===== config.mk =====
export PLATFORM = asap7
export DESIGN_NAME = dma_job_scheduler
export DESIGN_NICKNAME = d
export VERILOG_FILES = /design/src/rtl/dma_sched_pkg.sv /design/src/rtl/dma_rr_arbiter.sv /design/src/rtl/dma_job_scheduler.sv
export SDC_FILE = /design/constraint.sdc
export NUM_CORES = 1
export LEC_CHECK = 0
export ABC_AREA = 1
export BUFFER_PORTS_ARGS = -buffer_cell BUFx4_ASAP7_75t_R
export CAP_MARGIN = 20
export CORE_ASPECT_RATIO = 2
export CORE_UTILIZATION = 53
export CORNER = TC
export CTS_BUF_LIST = BUFx8_ASAP7_75t_R
export DETAILED_ROUTE_END_ITERATION = 8
export GPL_TIMING_DRIVEN = 0
export PLACE_DENSITY_LB_ADDON = 0.25
export SKIP_CTS_REPAIR_TIMING = 1
export SLEW_MARGIN = 20
export SYNTH_ARGS = -nofsm -noshare
export SYNTH_HDL_FRONTEND = slang
export SYNTH_SLANG_ARGS = --single-unit

===== constraint.sdc =====
# times in ps, capacitances in fF
create_clock -name clk -period 1884 [get_ports clk]
set_input_delay 188.4 -clock clk [delete_from_list [all_inputs] [get_ports clk]]
set_output_delay 188.4 -clock clk [all_outputs]
set_load 1 [all_outputs]

===== src/rtl/dma_sched_pkg.sv =====
// rtl/dma_sched_pkg.sv - shared types and constants for the DMA job scheduler
package dma_sched_pkg;

  // Widths of the job record; they track the scheduler's default parameters.
  localparam int SCHED_NUM_REQ = 4;
  localparam int ID_W          = $clog2(SCHED_NUM_REQ);
  localparam int SCHED_ADDR_W  = 32;
  localparam int SCHED_BYTES_W = 32;

  typedef enum logic [2:0] {
    IDLE,
    LOAD,
    GO,
    WAIT,
    ABORT,
    CMPL
  } sched_state_e;

  typedef struct packed {
    logic [SCHED_ADDR_W-1:0]  src;
    logic [SCHED_ADDR_W-1:0]  dst;
    logic [SCHED_BYTES_W-1:0] bytes;
    logic                     rd_mode;
    logic                     wr_mode;
    logic [ID_W-1:0]          id;
  } sched_job_t;

endpackage


===== src/rtl/dma_rr_arbiter.sv =====
// rtl/dma_rr_arbiter.sv - round-robin arbiter with one-hot grant and encoded index
module dma_rr_arbiter #(
  parameter int NUM_REQ = 4
) (
  input  logic [NUM_REQ-1:0]         req_i,
  input  logic [$clog2(NUM_REQ)-1:0] ptr_i,
  input  logic                       en_i,
  output logic [NUM_REQ-1:0]         gnt_o,
  output logic [$clog2(NUM_REQ)-1:0] idx_o,
  output logic                       any_o
);

  localparam int IDX_W = $clog2(NUM_REQ);

  logic [NUM_REQ-1:0] rot;
  logic [IDX_W:0]     sum;

  // Rotate requests so the pointer sits at bit 0, take the lowest set bit, then map back.
  always_comb begin
    rot   = NUM_REQ'({req_i, req_i} >> ptr_i);
    sum   = '0;
    any_o = 1'b0;
    gnt_o = '0;
    for (int k = NUM_REQ - 1; k >= 0; k--) begin
      if (en_i && rot[k]) begin
        sum   = {1'b0, ptr_i} + (IDX_W+1)'(k);
        any_o = 1'b1;
      end
    end
    if (sum >= (IDX_W+1)'(NUM_REQ)) begin
      sum = sum - (IDX_W+1)'(NUM_REQ);
    end
    idx_o = sum[IDX_W-1:0];
    if (any_o) begin
      gnt_o = NUM_REQ'(1) << idx_o;
    end
  end

endmodule


===== src/rtl/dma_job_scheduler.sv =====
// rtl/dma_job_scheduler.sv - shares one DMA engine between requesters, one descriptor job at a time
module dma_job_scheduler #(
  parameter int NUM_REQ     = 4,
  parameter int ADDR_WIDTH  = 32,
  parameter int BYTES_WIDTH = 32,
  parameter int TIMEOUT_CYC = 65535,
  parameter int MAX_BURST   = 16
) (
  input  logic                          clk,
  input  logic                          rst,
  input  logic [NUM_REQ-1:0]            req_valid_i,
  output logic [NUM_REQ-1:0]            req_ready_o,
  input  logic [NUM_REQ*ADDR_WIDTH-1:0] req_src_i,
  input  logic [NUM_REQ*ADDR_WIDTH-1:0] req_dst_i,
  input  logic [NUM_REQ*BYTES_WIDTH-1:0] req_bytes_i,
  input  logic [NUM_REQ-1:0]            req_rd_mode_i,
  input  logic [NUM_REQ-1:0]            req_wr_mode_i,
  output logic                          cmp_valid_o,
  output logic [$clog2(NUM_REQ)-1:0]    cmp_id_o,
  output logic                          cmp_error_o,
  output logic                          dma_go_o,
  output logic                          dma_abort_o,
  output logic [7:0]                    dma_max_burst_o,
  output logic [ADDR_WIDTH-1:0]         desc_src_o,
  output logic [ADDR_WIDTH-1:0]         desc_dst_o,
  output logic [BYTES_WIDTH-1:0]        desc_bytes_o,
  output logic                          desc_rd_mode_o,
  output logic                          desc_wr_mode_o,
  output logic                          desc_en_o,
  input  logic                          dma_done_i,
  input  logic                          dma_error_i,
  output logic                          busy_o,
  output logic                          timeout_o
);

  import dma_sched_pkg::*;

  localparam int IDX_W = $clog2(NUM_REQ);
  localparam int CNT_W = (TIMEOUT_CYC > 0) ? $clog2(TIMEOUT_CYC + 1) : 1;

  sched_state_e     state_q, state_d;
  sched_job_t       job_q, job_d;
  sched_job_t       sel_job;
  logic [IDX_W-1:0] ptr_q, ptr_d;
  logic             err_q, err_d;
  logic [CNT_W-1:0] cnt_q, cnt_d;

  logic [NUM_REQ-1:0] gnt;
  logic [IDX_W-1:0]   gnt_idx;
  logic               gnt_any;
  logic               grant_en;

  // Grants only while idle; held off during reset so ready reads 0 asynchronously.
  assign grant_en = (state_q == IDLE) && !rst;

  dma_rr_arbiter #(
    .NUM_REQ (NUM_REQ)
  ) u_arb (
    .req_i (req_valid_i),
    .ptr_i (ptr_q),
    .en_i  (grant_en),
    .gnt_o (gnt),
    .idx_o (gnt_idx),
    .any_o (gnt_any)
  );

  assign req_ready_o     = gnt;
  assign busy_o          = (state_q != IDLE);
  assign dma_max_burst_o = 8'(MAX_BURST);
  assign desc_src_o      = ADDR_WIDTH'(job_q.src);
  assign desc_dst_o      = ADDR_WIDTH'(job_q.dst);
  assign desc_bytes_o    = BYTES_WIDTH'(job_q.bytes);
  assign desc_rd_mode_o  = job_q.rd_mode;
  assign desc_wr_mode_o  = job_q.wr_mode;

  // Pick out the granted requester's job fields.
  always_comb begin
    sel_job = '0;
    for (int i = 0; i < NUM_REQ; i++) begin
      if (gnt[i]) begin
        sel_job.src     = SCHED_ADDR_W'(req_src_i[i*ADDR_WIDTH +: ADDR_WIDTH]);
        sel_job.dst     = SCHED_ADDR_W'(req_dst_i[i*ADDR_WIDTH +: ADDR_WIDTH]);
        sel_job.bytes   = SCHED_BYTES_W'(req_bytes_i[i*BYTES_WIDTH +: BYTES_WIDTH]);
        sel_job.rd_mode = req_rd_mode_i[i];
        sel_job.wr_mode = req_wr_mode_i[i];
        sel_job.id      = ID_W'(i);
      end
    end
  end

  // Job sequencing: accept, program, go, wait for done/error/timeout, report.
  always_comb begin
    state_d     = state_q;
    job_d       = job_q;
    ptr_d       = ptr_q;
    err_d       = err_q;
    cnt_d       = cnt_q;
    dma_go_o    = 1'b0;
    dma_abort_o = 1'b0;
    desc_en_o   = 1'b0;
    cmp_valid_o = 1'b0;
    cmp_id_o    = '0;
    cmp_error_o = 1'b0;
    timeout_o   = 1'b0;
    case (state_q)
      IDLE: begin
        if (gnt_any) begin
          job_d   = sel_job;
          err_d   = 1'b0;
          ptr_d   = (gnt_idx == IDX_W'(NUM_REQ - 1)) ? '0 : gnt_idx + 1'b1;
          // Nothing to move: report completion without touching the engine.
          state_d = (sel_job.bytes == '0) ? CMPL : LOAD;
        end
      end
      LOAD: begin
        desc_en_o = 1'b1;
        // A done level left over from the previous job must clear before go.
        if (!dma_done_i) begin
          state_d = GO;
        end
      end
      GO: begin
        desc_en_o = 1'b1;
        dma_go_o  = 1'b1;
        cnt_d     = '0;
        state_d   = WAIT;
      end
      WAIT: begin
        desc_en_o = 1'b1;
        if (dma_error_i) begin
          err_d   = 1'b1;
          state_d = CMPL;
        end else if (dma_done_i) begin
          state_d = CMPL;
        end else if ((TIMEOUT_CYC != 0) && (cnt_q == CNT_W'(TIMEOUT_CYC - 1))) begin
          timeout_o = 1'b1;
          state_d   = ABORT;
        end else if (cnt_q != {CNT_W{1'b1}}) begin
          cnt_d = cnt_q + 1'b1;
        end
      end
      ABORT: begin
        desc_en_o   = 1'b1;
        dma_abort_o = 1'b1;
        if (dma_done_i || dma_error_i) begin
          err_d   = 1'b1;
          state_d = CMPL;
        end
      end
      CMPL: begin
        cmp_valid_o = 1'b1;
        cmp_id_o    = IDX_W'(job_q.id);
        cmp_error_o = err_q;
        state_d     = IDLE;
      end
      default: state_d = IDLE;
    endcase
  end

  // State, descriptor, pointer, error flag and timeout counter registers.
  always_ff @(posedge clk or posedge rst) begin
    if (rst) begin
      state_q <= IDLE;
      job_q   <= '0;
      ptr_q   <= '0;
      err_q   <= 1'b0;
      cnt_q   <= '0;
    end else begin
      state_q <= state_d;
      job_q   <= job_d;
      ptr_q   <= ptr_d;
      err_q   <= err_d;
      cnt_q   <= cnt_d;
    end
  end

endmodule


===== asap7_excerpts/config.mk =====
# From asap7/config.mk (excerpt)
# A value set with ?= is a default, which the design's own settings replace.
export DONT_USE_CELLS          = *x1p*_ASAP7* *xp*_ASAP7*
export DONT_USE_CELLS          += SDF* ICG*
export IO_PLACER_H             ?= M4
export IO_PLACER_V             ?= M5
export PLACE_DENSITY ?= 0.60
export MIN_ROUTING_LAYER       ?= M2
export MIN_CLK_ROUTING_LAYER   ?= M4
export MAX_ROUTING_LAYER       ?= M7

===== asap7_excerpts/tech.lef =====
# From asap7/lef/asap7_tech_1x_201209.lef (excerpt)
LAYER M1
  TYPE ROUTING ;
  DIRECTION VERTICAL ;
  PITCH 0.036 ;
  WIDTH 0.018 ;
END M1
LAYER M2
  TYPE ROUTING ;
  DIRECTION HORIZONTAL ;
  WIDTH 0.018 ;
  PITCH 0.045 0.036 ;
END M2
LAYER M3
  TYPE ROUTING ;
  DIRECTION VERTICAL ;
  PITCH 0.036 ;
  WIDTH 0.018 ;
END M3
LAYER M4
  TYPE ROUTING ;
  DIRECTION HORIZONTAL ;
  PITCH 0.048 ;
  WIDTH 0.024 ;
END M4
LAYER M5
  TYPE ROUTING ;
  DIRECTION VERTICAL ;
  PITCH 0.048 ;
  WIDTH 0.024 ;
END M5
LAYER M6
  TYPE ROUTING ;
  DIRECTION HORIZONTAL ;
  PITCH 0.064 ;
  WIDTH 0.032 ;
END M6
LAYER M7
  TYPE ROUTING ;
  DIRECTION VERTICAL ;
  PITCH 0.064 ;
  WIDTH 0.032 ;
  TYPE ROUTING ;
  DIRECTION VERTICAL ;
END M7
# From asap7/lef/asap7sc7p5t_28_R_1x_220121a.lef (excerpt)
SITE asap7sc7p5t
  CLASS CORE ;
  SIZE 0.054 BY 0.270 ;
END asap7sc7p5t

===== asap7_excerpts/setRC.tcl =====
# From asap7/setRC.tcl (excerpt)
# kohm/um and fF/um, for estimates until the routed wires are extracted.
set_layer_rc -layer M2 -resistance 4.62311E-02 -capacitance 1.84542E-01
set_layer_rc -layer M3 -resistance 3.63251E-02 -capacitance 1.53955E-01
set_layer_rc -layer M4 -resistance 2.03083E-02 -capacitance 1.89434E-01
set_layer_rc -layer M5 -resistance 1.93005E-02 -capacitance 1.71593E-01
set_layer_rc -layer M6 -resistance 1.18619E-02 -capacitance 1.76146E-01
set_layer_rc -layer M7 -resistance 1.25311E-02 -capacitance 1.47030E-01
set_wire_rc -signal -resistance 3.23151E-02 -capacitance 1.73323E-01
set_wire_rc -clock -resistance 5.13971E-02 -capacitance 1.44549E-01

===== asap7_excerpts/cells.lib =====
/* Parts of the Liberty data used for synthesis and timing (excerpt, values as in the source). It
   holds, for a selection of cell families, the type with the most instances after synthesis. It
   also covers part of the worst setup path after layout. Delay tables are given for some arcs of
   that path, cut to the rows and columns near its slews and loads. Of an arc's conditions, only
   those that set its delay on the path are kept. The other tables are samples, cut to their first
   index points. Units and nominal conditions, the same in each file, are given once. Other cells,
   attributes and tables are omitted. */
/* asap7/lib/NLDM/asap7sc7p5t_AO_RVT_TT_nldm_211120.lib.gz */
library (asap7sc7p5t_AO_RVT_TT_nldm_211120) {
  delay_model : table_lookup;
  capacitive_load_unit (1,ff);
  leakage_power_unit : "1pW";
  time_unit : "1ps";
  voltage_unit : "1V";
  nom_temperature : 25;
  nom_voltage : 0.7;
  operating_conditions (PVT_0P7V_25C) {
    process : 1;
    temperature : 25;
    voltage : 0.7;
  }
  lu_table_template (delay_template_7x7_x1) {
    variable_1 : input_net_transition;
    variable_2 : total_output_net_capacitance;
  }
  cell (AO221x1_ASAP7_75t_R) {
    area : 0.1458;
    leakage_power () {
      value : 116.07;
    }
    pin (Y) {
      direction : output;
      function : "(A1 * A2) + (B1 * B2) + (C)";
      max_capacitance : 46.08;
    }
    pin (A1) {
      direction : input;
      capacitance : 0.47191;
      rise_capacitance : 0.464921;
      fall_capacitance : 0.47191;
    }
    pin (A2) {
      direction : input;
      capacitance : 0.437606;
      rise_capacitance : 0.435392;
      fall_capacitance : 0.437606;
    }
    pin (B1) {
      direction : input;
      capacitance : 0.517836;
      rise_capacitance : 0.517645;
      fall_capacitance : 0.517836;
    }
    pin (B2) {
      direction : input;
      capacitance : 0.484954;
      rise_capacitance : 0.484954;
      fall_capacitance : 0.479405;
    }
    pin (C) {
      direction : input;
      capacitance : 0.481658;
      rise_capacitance : 0.475252;
      fall_capacitance : 0.481658;
    }
  }
  cell (AOI21x1_ASAP7_75t_R) {
    area : 0.11664;
    pin (Y) {
      direction : output;
      function : "(!A1 * !B) + (!A2 * !B)";
      max_capacitance : 23.04;
      timing () {
        related_pin : "B";
        timing_sense : negative_unate;
        timing_type : combinational;
        when : "(A1 * !A2)";
        cell_rise (delay_template_7x7_x1) {
          index_1 ("20, 40");
          index_2 ("0.72, 1.44");
          values ( \
            "14.8806, 17.9231", \
            "19.17, 23.2923" \
          );
        }
      }
    }
    pin (A1) {
      direction : input;
      capacitance : 1.11252;
      rise_capacitance : 1.09883;
      fall_capacitance : 1.11252;
    }
    pin (A2) {
      direction : input;
      capacitance : 0.963289;
      rise_capacitance : 0.963289;
      fall_capacitance : 0.962465;
    }
    pin (B) {
      direction : input;
      capacitance : 1.13437;
      rise_capacitance : 1.13437;
      fall_capacitance : 1.1324;
    }
  }
}
/* asap7/lib/NLDM/asap7sc7p5t_INVBUF_RVT_TT_nldm_220122.lib.gz */
library (asap7sc7p5t_INVBUF_RVT_TT_nldm_211120) {
  lu_table_template (delay_template_7x7_x1) {
    variable_1 : input_net_transition;
    variable_2 : total_output_net_capacitance;
  }
  cell (BUFx2_ASAP7_75t_R) {
    area : 0.0729;
    leakage_power () {
      value : 136.426;
    }
    pin (Y) {
      direction : output;
      function : "A";
      max_capacitance : 92.16;
      timing () {
        related_pin : "A";
        timing_sense : positive_unate;
        timing_type : combinational;
        cell_fall (delay_template_7x7_x1) {
          index_1 ("10, 20, 40");
          index_2 ("2.88, 5.76, 11.52");
          values ( \
            "23.2247, 28.4881, 38.1668", \
            "26.8191, 32.0155, 41.7962", \
            "33.4216, 38.7057, 48.4234" \
          );
        }
      }
    }
    pin (A) {
      direction : input;
      capacitance : 0.534279;
      rise_capacitance : 0.534279;
      fall_capacitance : 0.53423;
    }
  }
  cell (BUFx3_ASAP7_75t_R) {
    area : 0.08748;
    pin (Y) {
      direction : output;
      function : "A";
      max_capacitance : 92.16;
      timing () {
        related_pin : "A";
        timing_sense : positive_unate;
        timing_type : combinational;
        cell_fall (delay_template_7x7_x1) {
          index_1 ("20, 40");
          index_2 ("11.52, 23.04, 46.08");
          values ( \
            "34.4761, 47.1618, 72.2073", \
            "41.1153, 53.6814, 78.6843" \
          );
        }
      }
    }
    pin (A) {
      direction : input;
      capacitance : 0.62959;
      rise_capacitance : 0.62959;
      fall_capacitance : 0.629566;
    }
  }
  cell (BUFx4_ASAP7_75t_R) {
    area : 0.10206;
    pin (Y) {
      direction : output;
      function : "A";
      max_capacitance : 184.32;
      timing () {
        related_pin : "A";
        timing_sense : positive_unate;
        timing_type : combinational;
        cell_fall (delay_template_7x7_x1) {
          index_1 ("5, 10, 20, 40");
          index_2 ("2.88, 5.76");
          values ( \
            "26.2343, 29.8807", \
            "27.8941, 31.5193", \
            "31.4725, 35.1102", \
            "38.9116, 42.5448" \
          );
        }
      }
    }
    pin (A) {
      direction : input;
      capacitance : 0.538751;
      rise_capacitance : 0.538751;
      fall_capacitance : 0.538594;
    }
  }
  cell (INVx1_ASAP7_75t_R) {
    area : 0.04374;
    leakage_power () {
      value : 51.1588;
    }
    pin (Y) {
      direction : output;
      function : "!A";
      max_capacitance : 46.08;
    }
    pin (A) {
      direction : input;
      capacitance : 0.619928;
      rise_capacitance : 0.619928;
      fall_capacitance : 0.619647;
    }
  }
  cell (INVx4_ASAP7_75t_R) {
    area : 0.08748;
    pin (Y) {
      direction : output;
      function : "!A";
      max_capacitance : 184.32;
      timing () {
        related_pin : "A";
        timing_sense : negative_unate;
        timing_type : combinational;
        cell_rise (delay_template_7x7_x1) {
          index_1 ("5, 10, 20, 40");
          index_2 ("23.04, 46.08");
          values ( \
            "26.7619, 49.6712", \
            "28.6026, 51.5135", \
            "32.5006, 55.386", \
            "40.0879, 62.8896" \
          );
        }
      }
    }
    pin (A) {
      direction : input;
      capacitance : 2.33645;
      rise_capacitance : 2.3361;
      fall_capacitance : 2.33645;
    }
  }
}
/* asap7/lib/NLDM/asap7sc7p5t_OA_RVT_TT_nldm_211120.lib.gz */
library (asap7sc7p5t_OA_RVT_TT_nldm_211120) {
  lu_table_template (delay_template_7x7_x1) {
    variable_1 : input_net_transition;
    variable_2 : total_output_net_capacitance;
  }
  cell (OAI21x1_ASAP7_75t_R) {
    area : 0.11664;
    pin (Y) {
      direction : output;
      function : "(!A1 * !A2) + (!B)";
      max_capacitance : 46.08;
      timing () {
        related_pin : "A2";
        timing_sense : negative_unate;
        timing_type : combinational;
        cell_fall (delay_template_7x7_x1) {
          index_1 ("5, 10, 20");
          index_2 ("1.44, 2.88, 5.76");
          values ( \
            "10.0274, 14.1564, 22.3488", \
            "11.2579, 15.4091, 23.6117", \
            "13.4981, 17.8524, 26.0543" \
          );
        }
      }
    }
    pin (A1) {
      direction : input;
      capacitance : 1.1124;
      rise_capacitance : 1.1124;
      fall_capacitance : 1.09705;
    }
    pin (A2) {
      direction : input;
      capacitance : 0.952497;
      rise_capacitance : 0.952497;
      fall_capacitance : 0.952422;
    }
    pin (B) {
      direction : input;
      capacitance : 1.25069;
      rise_capacitance : 1.24855;
      fall_capacitance : 1.25069;
    }
  }
}
/* asap7/lib/NLDM/asap7sc7p5t_SEQ_RVT_TT_nldm_220123.lib */
library (asap7sc7p5t_SEQ_RVT_TT_nldm_220123) {
  power_lut_template (passive_power_template_7x1) {
    variable_1 : input_transition_time;
  }
  cell (DFFASRHQNx1_ASAP7_75t_R) {
    area : 0.37908;
    leakage_power () {
      value : 288.555;
    }
    pin (QN) {
      direction : output;
      function : "IQN";
      max_capacitance : 46.08;
    }
    pin (CLK) {
      direction : input;
      capacitance : 0.462899;
      rise_capacitance : 0.462899;
      fall_capacitance : 0.461096;
      internal_power () {
        when : "(!D * !RESETN * !SETN * !QN)";
        rise_power (passive_power_template_7x1) {
          index_1 ("5, 10");
          values ( \
            "0.267014, 0.264108" \
          );
        }
      }
    }
    pin (D) {
      direction : input;
      capacitance : 0.561679;
      rise_capacitance : 0.561679;
      fall_capacitance : 0.558755;
    }
    pin (RESETN) {
      direction : input;
      capacitance : 0.73979;
      rise_capacitance : 0.73979;
      fall_capacitance : 0.737324;
    }
    pin (SETN) {
      direction : input;
      capacitance : 1.07945;
      rise_capacitance : 1.07724;
      fall_capacitance : 1.07945;
    }
    ff (IQN,IQNN) {
      clear : "!SETN";
      clocked_on : "CLK";
      next_state : "!D";
      preset : "!RESETN";
    }
  }
}
/* asap7/lib/NLDM/asap7sc7p5t_SIMPLE_RVT_TT_nldm_211120.lib.gz */
library (asap7sc7p5t_SIMPLE_RVT_TT_nldm_211120) {
  lu_table_template (delay_template_7x7_x1) {
    variable_1 : input_net_transition;
    variable_2 : total_output_net_capacitance;
  }
  cell (NAND2x1_ASAP7_75t_R) {
    area : 0.08748;
    pin (Y) {
      direction : output;
      function : "(!A) + (!B)";
      max_capacitance : 46.08;
      timing () {
        related_pin : "A";
        timing_sense : negative_unate;
        timing_type : combinational;
        cell_fall (delay_template_7x7_x1) {
          index_1 ("20, 40, 80");
          index_2 ("1.44, 2.88");
          values ( \
            "13.1409, 17.5877", \
            "16.3091, 21.5071", \
            "20.5129, 27.1652" \
          );
        }
      }
    }
    pin (A) {
      direction : input;
      capacitance : 0.990183;
      rise_capacitance : 0.990183;
      fall_capacitance : 0.953971;
    }
    pin (B) {
      direction : input;
      capacitance : 0.990331;
      rise_capacitance : 0.988843;
      fall_capacitance : 0.990331;
    }
  }
}

## The excerpt's cells in the synthesized netlist

Cells by type:

| cell | number | area of all instances (um^2) |
|---|---|---|
| INVx1 | 171 | 7.480 |
| BUFx2 | 154 | 11.227 |
| DFFASRHQNx1 | 122 | 46.248 |
| AO221x1 | 78 | 11.372 |
| OAI21x1 | 51 | 5.949 |
| NAND2x1 | 42 | 3.674 |
| AOI21x1 | 17 | 1.983 |
| BUFx3 | 7 | 0.612 |
| INVx4 | 1 | 0.087 |
| other types (29) | 364 | 40.226 |
| all cells | 1007 | 128.858 |

## Slew, load and delay along the final worst setup path

Loads are pin plus wire capacitance. Wire resistance can move a delay away from a plain table lookup.

- Path type: input -> output
- Arrival at the input port: 188.4 ps

Arcs:

| cell | pins | edge in and out | wire delay to the input (ps) | input transition (ps) | fanout | load (fF) | arc delay (ps) | arrival at the output (ps) |
|---|---|---|---|---|---|---|---|---|
| BUFx4 | A -> Y | fall -> fall | 0.0 | 0.1 | 2 | 5.20 | 27.2 | 215.7 |
| INVx4 | A -> Y | fall -> rise | 0.6 | 17.8 | 32 | 31.98 | 34.1 | 250.4 |
| BUFx24 | A -> Y | rise -> rise | 3.5 | 82.2 | 46 | 42.43 | 45.4 | 299.3 |
| NAND2x1 | A -> Y | rise -> fall | 4.0 | 32.5 | 2 | 2.36 | 18.2 | 321.5 |
| AOI21x1 | B -> Y | fall -> rise | 0.2 | 25.2 | 1 | 1.09 | 17.7 | 339.3 |
| OAI21x1 | A2 -> Y | rise -> fall | 0.1 | 20.0 | 1 | 2.35 | 16.1 | 355.6 |
| NAND2x2 | B -> Y | fall -> rise | 0.2 | 28.6 | 3 | 4.97 | 23.9 | 379.8 |
| NAND2x1 | B -> Y | rise -> fall | 0.4 | 30.1 | 3 | 4.67 | 25.8 | 406.0 |
| NAND2x2 | A -> Y | fall -> rise | 0.4 | 36.7 | 4 | 5.14 | 29.2 | 435.5 |
| INVx2 | A -> Y | rise -> fall | 0.4 | 34.5 | 5 | 5.09 | 20.8 | 456.6 |
| BUFx3 | A -> Y | fall -> fall | 0.5 | 25.8 | 10 | 13.00 | 37.2 | 494.3 |
| BUFx2 | A -> Y | fall -> fall | 2.6 | 36.6 | 10 | 7.65 | 40.0 | 536.8 |
| BUFx2 | A -> Y | fall -> fall | 1.0 | 32.7 | 10 | 6.94 | 37.5 | 575.4 |
| BUFx4 | A -> Y | fall -> fall | 1.7 | 30.3 | 1 | 1.53 | 33.6 | 610.6 |

- Data arrival time: 610.8 ps
- Required time: 1695.6 ps
- Path slack: 1084.8 ps

==> results by stage <==
Outcome:
- The flow ran to the end, and the final reports show no timing, DRC or antenna violations.

Drt:
- For this run, design rule violations remaining after detail routing come to 0.
- The first detailed-routing pass ran for 4 iterations.
- The sum of routed wire length over all layers is 4483 um.
- The detail-routed net length per standard cell is 2.435 um.
- The detailed router's first-iteration violation count is 328.
- The via total after detailed routing is 12420.
- Using the TritonRoute via totals, the vias-per-cell ratio works out to 6.747.
- The remaining antenna violation count is 0.

Timing:
- Of the available clock period, the critical path in the final layout requires 42.42%.
- Headroom to the max-slew limit came out at 70.84%.
- The sum of negative setup slack is 0 ps.
- The final-report hold violation count is 0.
- The worst setup margin is around 1100 ps.
- The final clock skew is 5.000 ps.
- On the final layout, the worst hold slack is 56.60 ps.
- The clock period could shrink to about 800 ps.
- For the pin with the worst max-slew slack, the measured transition is slightly above 90 ps.
- The max-slew violation count is 0.
- Setup repair after global routing left no endpoint under its margin.
- Setup violations remaining at the end of the flow were counted as 0.
- Static timing analysis puts the maximum clock frequency at 1.251 GHz.

Clocking:
- The tree built by TritonCTS fans out to roughly 120 sinks.
- In this run, CTS created clock tree buffers numbering 17.
- For the worst-skew pair, the clock arrives at the later sink with an insertion delay of between 60 and 70 ps.
- Clock-pin slew was measured on the worst setup and hold paths at 16 ps.
- The master cell of the clock root buffer is BUFx8_ASAP7_75t_R.
- TritonCTS built the clock tree.
- CTS built an H-tree with a depth of 4.
- The clock passes through at most 2 buffers.

Global routing:
- The first global-routing pass estimated 6549 um of wire.
- The via count of the first global-routing pass is roughly 12000.
- Entering global routing, the biggest net connects 48 pins.
- M3 is the most crowded layer.
- After global routing the overflow that remains totals 0.
- The M2 track demand over resource is 29.88%.
- In the global route stage, overall resource usage came out at between 10% and 20%.
- In the global route stage, M3 resource usage came out at 36.64%.
- The routing usage on M4 is 10.70%.

Placement:
- The post-place setup slack is around 1100 ps.
- The congestion estimate from routability-driven global placement came to 0.6061.
- The number of I/O port buffers is 510.
- The half-perimeter wire length after detailed placement is roughly 3900 um.
- In this run, placement finished with an instance count of around 1800.

Cells and area:
- The number of antenna diodes in the final layout is 0.
- Fill cells in the final layout number 1178.
- At the end of the flow, the number of nets in the layout was 2066.
- The flip-flop and latch area is 46.25 sq um.
- The number of standard cells in the layout, taps in and fillers out is between 1500 and 2000.
- The multi-input combinational cells in the finished layout cover a total of a little over 60 sq um.
- The area growth from synthesis to layout is 52.57%.
- The most frequent standard cell in the layout excluding fill and tap cells is BUFx4_ASAP7_75t_R.
- The top cell types in the final layout, fill and taps aside, are BUFx4_ASAP7_75t_R (510), INVx1_ASAP7_75t_R (173), BUFx2_ASAP7_75t_R (154).
- Cells with a size suffix above 1 make up a little under half of the layout.
- The utilization of the core after routing is 82.00%.

Yosys:
- In this run, distinct cell masters in the synthesized netlist total 38.
- The synthesized design spends more area on one cell type than any other, namely DFFASRHQNx1_ASAP7_75t_R.
- Each instance of the synthesized netlist takes up on average 0.1280 sq um.
- After technology mapping, the gate count stands at 1007.
- The synthesized netlist occupies a cell area of 128.9 sq um.
- Counting flops and latches in the post-synthesis netlist gives approximately 120.
- The top cell type by area accounts for between 30 and 40% of the synthesized area.
- The share of the Yosys chip area taken by registers is 35.89%.
- For this run, the number of Yosys warnings is 1.
- Yosys attributes the largest share of cell area to DFFASRHQNx1_ASAP7_75t_R (36%), AO221x1_ASAP7_75t_R (8.8%), BUFx2_ASAP7_75t_R (8.7%).

Die:
- Once the floorplan was initialized, standard cells occupied between 50% and 60% of the core.
- The number of top-level pins is 519.
- The die span in y is ~24 um.
- The core region is between 200 and 250 sq um.
- The die covers 313.3 sq um.
- In this run the core area contains 81 standard-cell rows.
- From left edge to right edge, the die measures between 10 and 15 um.

Power and ir drop:
- For this design the ratio of total power to cell area is 3608 mW/mm^2.
- The total leakage power is 163.2 nW.
- IR analysis of the VDD net gives a maximum drop of a little under 2 mV.

Setup path:
- At the worst endpoint, the required time is between 1500 and 2000 ps.
- The path type of the worst setup path is in -> out.
- The signal on the critical path passes through BUFx4, INVx4, BUFx24, NAND2x1, AOI21x1, OAI21x1, NAND2x2, NAND2x1, NAND2x2, INVx2, BUFx3, BUFx2, BUFx2, BUFx4.
- On the worst path, the slowest cell contributes a delay of about 45 ps.
- The data arrival time of the worst path is 611 ps.
- In this run the worst path has a maximum fanout of 46.
- The startpoint type of the worst setup path is an input pin.
- The cell at the slowest stage of the critical path is BUFx24_ASAP7_75t_R.
- The kind of capture point of the worst setup path is an output pin.

Hold path:
- The class of the tightest hold or removal check is reg -> reg.

Run:
- Max-cap violations in this run came to 0.
==> routing by layer <==
| layer | wire [um] | vias to the layer above | share of wire (%) |
|---|---|---|---|
| M1 | - | 4596 | - |
| M2 | 1125 | 6414 | 25 |
| M3 | 2253 | 1189 | 50 |
| M4 | 843 | 223 | 19 |
| M5 | 261 | 0 | 5.8 |
| M6 | 0 | 0 | 0 |
| M7 | 0 | - | 0 |
==> Yosys cell counts, drive strengths merged <==
cell type and number:
AOI22 35, DFFASRHQN 122, OR5 1, AND2 27
NAND3 20, OAI21 51, AND3 29, AO32 58
XNOR2 1, NOR3 10, TIEHI 1, NAND2 53
OA211 1, AO22 5, BUF 168, AND4 1
OR4 6, OA21 7, TIELO 1, XOR2 3
OAI22 4, AO221 78, NOR2 51, INV 179
AO21 73, OR3 5, AOI21 17
==> power breakdown <==
| group | total, mW | switching, mW | internal [mW] |
|---|---|---|---|
| logic | 0.488 | 0.239 | 0.248 |
| clock network | 0.0697 | 0.0291 | 0.0406 |
| registers | 0.152 | 0.0170 | 0.135 |
==> final cells by class <==
class / instances / share of cell area (%)
plain buffers: 168 / 6.645
clock buffers: 22 / 1.958
clock inverters: 10 / 0.3041
inverters: 179 / 4.079
multi-input cells: 536 / 31.27
flip-flops and latches: 122 / 23.52
well taps: 162 / 2.403
tie cells: 130 / 2.892
repair buffers: 512 / 26.92
==> registers in the layout, indices dropped and copies added (netlist names) <==
register and count:
cnt_q 16, desc_bytes_o 32, desc_dst_o 32, desc_rd_mode_o 1, desc_src_o 32, desc_wr_mode_o 1
err_q 1, job_q 2, ptr_q 2, state_q 3
==> worst max-delay path, delay by kind of cell <==
family                 cells  cell delay [ps]
AO/OA/AOI/OAI              2               34
buffers and inverters      8              276
AND/OR/NAND/NOR            4               97
==> path summary, 6_finish.rpt <==
| kind | to | depth (start not counted) | slack [ps] | from |
|---|---|---|---|---|
| worst min-delay path | desc_bytes_o[29] | 1 | 57 | desc_bytes_o[29] |
| max in group asynchronous | desc_src_o[18] | 3 | 1637 | rst |
| min in group asynchronous | desc_bytes_o[20] | 2 | 149 | rst |
| worst max register to register | state_q[2] | 17 | 1371 | state_q[1] |
| worst max-delay path | req_ready_o[3] | 14 | 1085 | rst |
| worst min register to register | desc_bytes_o[29] | 1 | 57 | desc_bytes_o[29] |
==> stage by stage <==
step	power, mW	cell area [sq um]
6_report	0.7093	196.6
5_1_grt	0.7334	196.6
4_1_cts	0.7086	196.6
3_5_place_dp	0.6383	192.2
3_3_place_gp	0.6328	191.2
2_1_floorplan	0.4979	134.5
==> logic make-up after synthesis <==
family / count (synthesis) / synth area share (%)
buffers and inverters: 347 / 16.33
AOI/OAI and AO/OA: 329 / 30.75
and+or+nand+nor: 203 / 16.46
DFF: 122 / 35.89
xor gates and xnor gates: 4 / 0.4979
other: 2 / 0.06789
Note: power is estimated with default switching activity, not from simulation.
